**src/rtl/hdr_frame_reader.sv**
```systemverilog
// Reads the idle half of the HDR double buffer into a 4-word prefetch FIFO; serves one RGB565 pixel per request.
// One-cycle pixel latency; ram_busy stalls issue, and reads are capped so FIFO plus in-flight never exceeds FIFO_DEPTH.
module hdr_frame_reader #(
  parameter logic [24:0] FRAME0_BASE     = 25'hE1000,
  parameter logic [24:0] FRAME1_BASE     = 25'h106800,
  parameter int          WORDS_PER_FRAME = 19200,
  parameter logic [24:0] ADDR_STEP       = 25'd4,
  parameter int          FIFO_DEPTH      = 4
) (
  input  logic         clk,
  input  logic         rst_n,
  input  logic         frame_start,
  input  logic         hdr_last_frame,
  input  logic         ram_busy,
  input  logic [255:0] rd_data,
  input  logic         rd_valid,
  input  logic         pixel_req,
  output logic         rd_req,
  output logic [24:0]  rd_address,
  output logic [15:0]  pixel_data,
  output logic         pixel_valid,
  output logic         underflow
);

  localparam int PW = $clog2(FIFO_DEPTH);
  localparam int CW = $clog2(FIFO_DEPTH + 1);
  localparam int WW = $clog2(WORDS_PER_FRAME + 1);

  typedef enum logic [1:0] {IDLE, FILL, STREAM, DONE} state_t;
  state_t state, state_nxt;

  logic [255:0]  mem [FIFO_DEPTH];
  logic [PW-1:0] wr_ptr, rd_ptr;
  logic [CW-1:0] fifo_count, outstanding, discard, outs_nxt;
  logic [CW:0]   occupancy;
  logic [WW-1:0] word_cnt, consumed_cnt;
  logic [3:0]    pix_idx;
  logic [7:0]    bit_base;
  logic [15:0]   head_raw, head_pix;
  logic          push, serve, pop, starve, issue, streaming;

  assign streaming = (state == STREAM);
  assign push      = rd_valid && (discard == '0) && !frame_start;
  assign serve     = pixel_req && streaming && (fifo_count != '0) && !frame_start;
  assign starve    = pixel_req && streaming && (fifo_count == '0) && !frame_start;
  assign pop       = serve && (pix_idx == 4'd15);
  assign occupancy = {1'b0, fifo_count} + {1'b0, outstanding};
  assign outs_nxt  = outstanding + CW'(rd_req) - CW'(rd_valid);

  // rd_req low this cycle guarantees outstanding and word_cnt already include every issued read.
  assign issue = (state == FILL || state == STREAM) && !ram_busy && !rd_req && !frame_start
                 && (word_cnt < WW'(WORDS_PER_FRAME))
                 && (occupancy < (CW+1)'(FIFO_DEPTH));

  // Stored words hold pixels little-endian per byte pair; swap bytes back to RGB565.
  assign bit_base = {pix_idx, 4'b0000};
  assign head_raw = mem[rd_ptr][bit_base +: 16];
  assign head_pix = {head_raw[7:0], head_raw[15:8]};

  always_ff @(posedge clk) begin
    if (!rst_n) state <= IDLE;
    else        state <= state_nxt;
  end

  always_comb begin
    state_nxt = state;
    if (frame_start) begin
      state_nxt = FILL;
    end else begin
      case (state)
        FILL:    if (fifo_count == CW'(FIFO_DEPTH)) state_nxt = STREAM;
        STREAM:  if (pop && consumed_cnt == WW'(WORDS_PER_FRAME - 1)) state_nxt = DONE;
        default: state_nxt = state;
      endcase
    end
  end

  always_ff @(posedge clk) begin
    if (push) mem[wr_ptr] <= rd_data;
  end

  always_ff @(posedge clk) begin
    if (!rst_n) begin
      rd_req       <= 1'b0;
      rd_address   <= FRAME0_BASE;
      pixel_data   <= 16'h0000;
      pixel_valid  <= 1'b0;
      underflow    <= 1'b0;
      wr_ptr       <= '0;
      rd_ptr       <= '0;
      fifo_count   <= '0;
      outstanding  <= '0;
      discard      <= '0;
      word_cnt     <= '0;
      consumed_cnt <= '0;
      pix_idx      <= '0;
    end else begin
      rd_req      <= issue;
      pixel_valid <= pixel_req;
      if (pixel_req) pixel_data <= serve ? head_pix : 16'h0000;
      outstanding <= outs_nxt;
      if (frame_start) begin
        // Reads still in flight belong to the old frame and must be dropped on return.
        rd_address   <= hdr_last_frame ? FRAME0_BASE : FRAME1_BASE;
        discard      <= outs_nxt;
        underflow    <= 1'b0;
        wr_ptr       <= '0;
        rd_ptr       <= '0;
        fifo_count   <= '0;
        word_cnt     <= '0;
        consumed_cnt <= '0;
        pix_idx      <= '0;
      end else begin
        if (rd_req) begin
          rd_address <= rd_address + ADDR_STEP;
          word_cnt   <= word_cnt + WW'(1);
        end
        if (rd_valid && discard != '0) discard <= discard - CW'(1);
        if (push) wr_ptr <= wr_ptr + PW'(1);
        fifo_count <= fifo_count + CW'(push) - CW'(pop);
        if (serve) pix_idx <= pix_idx + 4'd1;
        if (pop) begin
          rd_ptr       <= rd_ptr + PW'(1);
          consumed_cnt <= consumed_cnt + WW'(1);
        end
        if (starve) underflow <= 1'b1;
      end
    end
  end

endmodule

```
**config.mk**
```make
export PLATFORM = ihp-sg13g2
export DESIGN_NAME = hdr_frame_reader
export DESIGN_NICKNAME = d
export VERILOG_FILES = /design/src/rtl/hdr_frame_reader.sv
export SDC_FILE = /design/constraint.sdc
export NUM_CORES = 1
export LEC_CHECK = 0
export BUFFER_PORTS_ARGS = -buffer_cell sg13g2_buf_2
export CORE_MARGIN = 25
export CORE_UTILIZATION = 50
export CTS_BUF_LIST = sg13g2_buf_8
export CTS_CLUSTER_DIAMETER = 200
export CTS_CLUSTER_SIZE = 5
export DETAILED_ROUTE_END_ITERATION = 10
export GPL_TIMING_DRIVEN = 0
export PLACE_DENSITY = 0.72
export RECOVER_POWER = 25
export SLEW_MARGIN = 20
export SYNTH_ARGS = -nofsm -noshare
export SYNTH_HDL_FRONTEND = slang
export SYNTH_SLANG_ARGS = --single-unit
```
**constraint.sdc**
```tcl
create_clock -name clk -period 1.61 [get_ports clk]
set_input_delay 0 -clock clk [delete_from_list [all_inputs] [get_ports clk]]
set_output_delay 0 -clock clk [all_outputs]
set_load 0.01 [all_outputs]
```
==> results of run 1 <==
==> path summary, 6_finish.rpt <==
path / from / endpoint / slack (ns)
worst max register to register: flip-flop / pixel_data[0] / -0.27
worst min-delay path: rd_data[16] / mem[1][16] / 0.10
worst min register to register: word_cnt[14] / rd_req / 0.30
worst max-delay path: flip-flop / pixel_data[0] / -0.27
==> worst max-delay path, cell delays in order, from the launching register on <==
cell and delay [ns]:
dfrbpq_2 0.23, buf_8 0.11, buf_16 0.08, buf_16 0.07
buf_16 0.07, buf_8 0.09, buf_16 0.10, mux2_1 0.16
a22oi_1 0.12, nand4_1 0.29, nand3_1 0.30, nand3_1 0.13
==> final cells by class <==
cell class                      instances  area (um2)  share of cell area (%)
Sequential cell                      1117       54700                    44.5
Timing Repair Buffer                  871       13400                    10.9
Antenna cell                            2        10.9                 0.00886
Multi-Input combinational cell       1916       34700                    28.3
Inverter                               25         145                   0.118
Clock buffer                          274        6460                    5.26
Tie cell                             1119        8120                    6.61
Buffer                                278        5260                    4.28
==> layout by cell type (no fill, tap or decap), types with 3 or more instances in the layout <==
cell type and instances:
a21oi_1 24, buf_8 462, a221oi_1 4, and3_1 6, mux2_1 1108, mux4_1 233, xor2_1 35, nand4_1 43
buf_16 91, tiehi 1117, o21ai_1 24, and4_1 6, dfrbpq_1 1115, xnor2_1 32, nand3_1 60, a22oi_1 86
nand2_1 79, nor3_1 9, buf_1 175, buf_2 312, nor2_1 75, nor2b_1 7, nand2b_1 17, nand3b_1 3
a21oi_2 5, inv_1 22, nand2_2 6, nor4_1 7, buf_4 115, dlygate4sd3_1 266, and2_1 30
==> sequential cells by signal, summed over array words and instances (netlist names), 2 cells and up, named ones only <==
| register | flops |
|---|---|
| fifo_count | 3 |
| mem | 1024 |
| pixel_data | 16 |
| pix_idx | 4 |
| outstanding | 3 |
| rd_ptr | 2 |
| rd_address | 23 |
| wr_ptr | 2 |
| state | 2 |
| consumed_cnt | 15 |
| discard | 3 |
| word_cnt | 15 |
==> stage by stage <==
stage          TNS [ns]  worst slack (ns)  cell area [um2]  cells  total power, mW
2_1_floorplan         0             0.178           102000   4464             48.2
3_3_place_gp      -9.49            -0.763           104000   4765             50.2
3_5_place_dp    -198.81             -1.84           106000   4968             50.5
4_1_cts           -3.47            -0.258           121000   5541             71.2
5_1_grt         -165.88            -0.327           123000   5600             73.3
6_report         -62.65            -0.268           123000   5602             71.7
==> kinds of logic after synthesis <==
logic type	share of synthesized area (%)
AND/OR/NAND/NOR	3.47
AO/OA/AOI/OAI	1.60
multiplexers	31.0
other	0.0155
XOR/XNOR	1.04
buffers and inverters	4.35
flip-flops	58.5
==> power groups by stage <==
stage	registers, mW	clock network (mW)	logic, mW
global route	43.8	21.6	7.87
CTS	43.6	20.4	7.17
finish	43.6	20.6	7.42
detailed placement	43.9	0	6.57
global placement	43.8	0	6.46
floorplan	43.4	0	4.78
==> layer usage <==
| layer | up-vias | global-route usage, % | routed length, um |
|---|---|---|---|
| Metal5 | - | 0.325 | 1740 |
| Metal4 | 87 | 1.11 | 12000 |
| Metal3 | 1101 | 23.2 | 118000 |
| Metal2 | 16500 | 30.4 | 122000 |
| Metal1 | 16900 | - | - |
==> repair_timing <==
| item | CTS | global route |
|---|---|---|
| resized for setup | 539 | 222 |
| setup buffers | 41 | 61 |
| endpoints found under the setup margin | 869 | 822 |
| pin swaps | 61 | 59 |
| endpoints found under the hold margin | 1058 | 13 |
| hold buffers | 262 | 4 |
==> results.toml, run 1 <==
[status]
status = "finished with violations"
violations = "max-fanout violations, negative setup slack"

[logic_synthesis]
yosysMostFrequentCell = "dfrbpq_1"
synth-seq-cells = 1117
seq_area_frac_synth_pct = 58.5
yosys_most_used_dff = "dfrbpq_1"
synth_common_cells = "dfrbpq_1 (1117), mux2_1 (1109), mux4_1 (233)"
yosysWarnings = 1
synth_top_area_share_pct = 58.5
synth_area_mm2 = 0.0935
synth_area_leader_cell = "dfrbpq_1"
syn_area_per_cell_um2 = 27.9
synth_cells = 3347
synthDistinctLibCells = 37
ys_top_cells_by_area = "dfrbpq_1 (59%), mux2_1 (22%), mux4_1 (9.5%), buf_8 (1.6%), buf_4 (1.4%)"

[floorplan]
rows = 114
start_util_pct = 50.2
dieArea_mm2 = 0.233
die_x_um = 482
die_y_um = 482
nWellTaps = 0
core_mm2 = 0.186
num_io_pins = 307

[routing]
drcViolationCount = 0
wl_per_cell_um = 45.2
first_pass_iters = 5
via_per_inst = 6.19
totalWireLength_um = 253000
via_count = 34700
drt-initial-drc-count = 2578
ant_nets = 0

[placement]
place_congestion = 0.512
portBuffers = 301
dp_hpwl_um = 194000

[setup_path]
worst_setup_path_start_kind = "flip-flop"
crit_arrival_ns = 2.23
crit_path_end_kind = "flip-flop"
path_max_fanout = 8
r2r_cells = 11
crit_type = "reg2reg"
required_ns = 1.97

[grt]
grt_overflow = 0
grt_max_degree = 17
globalRouteTotalUtil_pct = 13.6
grt_first_pass_wirelength_um = 342000
grt_pass1_vias = 36200
antenna_found_initial = 2

[sta]
setup_viol = 856
worst_slew_pin_slew_ns = 0.596
timing.slew.headroom_pct = 76.2
slew_viol_final = 0
setup_ws_ns = -0.268
hold_viol = 0
grt_setup_unrepaired = "true"
worst_clock_skew_ns = 0.0149
drv_fanout = 1
fmax_mhz = 532
period_share_pct = 117
worst_hold_slack_ns = 0.101
min_period_ns = 1.88

[cells_and_area]
utilization_pct = 66.0
nets = 5864
areaGrowthSynthToFinish_pct = 31.4
drive_gt1_share_pct = 18.0
n_fill_cell = 7973

[clock_network]
clock_path_buffers = 4
cts_sinks = 1117
cts_tree = "built"
cts_made_buffers = 273
path_clk_slew_ns = 0.03
htreeDepth = 5
cts_root_buf = "buf_8"
clock_latency_ns = 0.49

[pwr]
p_comb_share_pct = 10.4
p_sw_share_pct = 17.2
power_density_mw_per_mm2 = 583
ir_worst_vdd_mv = 12.3
p_leak_nw = 5070
p_switching_mw = 12.3
power_frac_clock_pct = 28.8
power.internal_mw = 59.3
seqPwrFrac_pct = 60.9

[worst_hold_path]
holdCritPathClass = "in2reg"
worstHoldPathCells = 3

[flow_run]
drv_cap = 0
Note: power is estimated with default switching activity, not from simulation.
==> run 2, diff against run 1 <==
--- a/config.mk
+++ b/config.mk
@@ -15,6 +15,7 @@
 export GPL_TIMING_DRIVEN = 0
 export PLACE_DENSITY = 0.72
 export RECOVER_POWER = 25
+export SKIP_LAST_GASP = 1
 export SLEW_MARGIN = 20
 export SYNTH_ARGS = -nofsm -noshare
 export SYNTH_HDL_FRONTEND = slang
==> results.toml, run 2 (synthesis gave the netlist of run 1 again) <==
[status]
status = "finished with violations"
violations = "max-fanout violations, negative setup slack"

[pwr]
p_comb_share_pct = 10.4
power_density_mw_per_mm2 = 585
power_frac_clock_pct = 28.7
total_power_mw = 71.7
seqPwrFrac_pct = 60.9
p_switching_mw = 12.3
p_leak_nw = 5070
p_sw_share_pct = 17.2
ir_worst_vdd_mv = 12.4
power.internal_mw = 59.3

[worst_hold_path]
holdCritPathClass = "in2reg"
worstHoldEndpoint = "mem[1][169]"
min_from = "rd_data[169]"
worstHoldPathCells = 3

[grt]
grt_first_pass_wirelength_um = 342000
globalRouteTotalUtil_pct = 13.6
antenna_found_initial = 2
grt_overflow = 0
grt_pass1_vias = 36200
grt_max_degree = 17

[clock_network]
path_clk_slew_ns = 0.03
clock_path_buffers = 4
clock_latency_ns = 0.49
htreeDepth = 5
cts_made_buffers = 273
cts_root_buf = "buf_8"
cts_sinks = 1117
cts_tree = "built"

[cells_and_area]
areaGrowthSynthToFinish_pct = 31.1
utilization_pct = 65.9
mostFrequentLayoutCells = "tiehi (1117), dfrbpq_1 (1115), mux2_1 (1108)"
top_regs = "mem (1024), rd_address (23), pixel_data (16)"
drive_gt1_share_pct = 18.0
final_cells = 5595
layout_commonest_cell = "tiehi"
nets = 5858
top_register = "mem"
largest_reg_flops = 1024

[floorplan]
core_mm2 = 0.186
rows = 114
die_x_um = 482
die_y_um = 482
num_io_pins = 307
start_util_pct = 50.2
nWellTaps = 0
dieArea_mm2 = 0.233

[placement]
place_congestion = 0.512
dp_hpwl_um = 194000
place_ws_ns = -1.84
dp_cells = 4968
portBuffers = 301

[routing]
via_per_inst = 6.18
dr_wl_metal3_um = 118000
wl_per_cell_um = 45.2
drt-initial-drc-count = 2324
metal4_length_um = 11600
via_count = 34600
first_pass_iters = 5
totalWireLength_um = 253000
ant_nets = 0
wl_metal2_um = 121000
drcViolationCount = 0

[sta]
worst_slew_pin_slew_ns = 0.570
worst_clock_skew_ns = 0.0147
slew_viol_final = 0
drv_fanout = 1
setup_viol = 865
fmax_mhz = 526
timing.slew.headroom_pct = 77.3
grt_setup_unrepaired = "true"
min_period_ns = 1.90
hold_viol = 0
setup_ws_ns = -0.291
period_share_pct = 118

[setup_path]
r2r_cells = 10
r2r_slack_ns = -0.29
crit_arrival_ns = 2.25
r2r_end = "pixel_data[3]"
crit_type = "reg2reg"
worst_setup_path_start_kind = "flip-flop"
required_ns = 1.96
crit_path_end_kind = "flip-flop"
r2r-start = "pix_idx[0]"
path_max_fanout = 8

[flow_run]
drv_cap = 0
==> run 2: cell count changes in the layout (fill, tap and decap cells not counted), sizes merged <==
cell / change
antennanp: -1
buf: -6
==> run 2: routing by layer <==
metal	vias to the layer above	track usage, %	share of wire, %
Metal3	1132	23.2	47
Metal5	-	0.325	0.87
Metal1	16900	-	-
Metal4	122	1.10	4.6
Metal2	16400	30.5	48
==> run 2: worst max path at each step <==
stage                             start             end  cells past startpoint
final                        pix_idx[0]   pixel_data[3]                     10
after global routing          flip-flop   pixel_data[5]                     10
after CTS                     flip-flop  pixel_data[11]                     12
after detailed placement     pix_idx[1]   pixel_data[2]                     12
after global placement        flip-flop  pixel_data[11]                      9
after floorplan           rd_address[2]  rd_address[20]                     10
==> run 2: what timing repair did <==
item                                    in CTS  in global routing
cloned                                       0                  0
hold buffers                               262                  4
endpoints found under the setup margin     869                822
setup buffers                               41                 55
gates resized for setup                    531                210
endpoints found under the hold margin     1058                 13
pin swaps                                   60                 53
==> run 2: final cells by class <==
type / instances / area, um2
tie: 1119 / 8120
clock buffer: 274 / 6460
sequential: 1117 / 54700
multi-input combinational: 1916 / 34800
fill: 8024 / 63600
timing repair buffer: 865 / 13200
buffer: 278 / 5180
antenna: 1 / 5.44
inverter: 25 / 145
==> run 2: stage by stage <==
stage | hold WS [ns] | area (um2) | setup TNS [ns]
final | 0.103 | 123000 | -69.90
after global routing | 0.00238 | 123000 | -166.98
after CTS | 0.0139 | 121000 | -3.60
after detailed placement | 0.203 | 106000 | -198.81
after global placement | 0.195 | 104000 | -9.49
after floorplan | 0.0865 | 102000 | 0
==> run 2: critical path, cell delays in order (launching register included) <==
cell and delay, ns:
dfrbpq_1 0.24, buf_8 0.12, buf_8 0.10, and2_1 0.10, buf_4 0.13, buf_2 0.14
buf_2 0.23, nand2_1 0.09, nand4_1 0.12, nand3_1 0.38, nand3_1 0.11
==> run 2: power groups by stage <==
stage / logic, mW / registers [mW] / clock network [mW]
3_5_place_dp: 6.57 / 43.9 / 0
2_1_floorplan: 4.78 / 43.4 / 0
4_1_cts: 7.17 / 43.6 / 20.4
6_report: 7.44 / 43.6 / 20.6
3_3_place_gp: 6.46 / 43.8 / 0
5_1_grt: 7.87 / 43.8 / 21.6
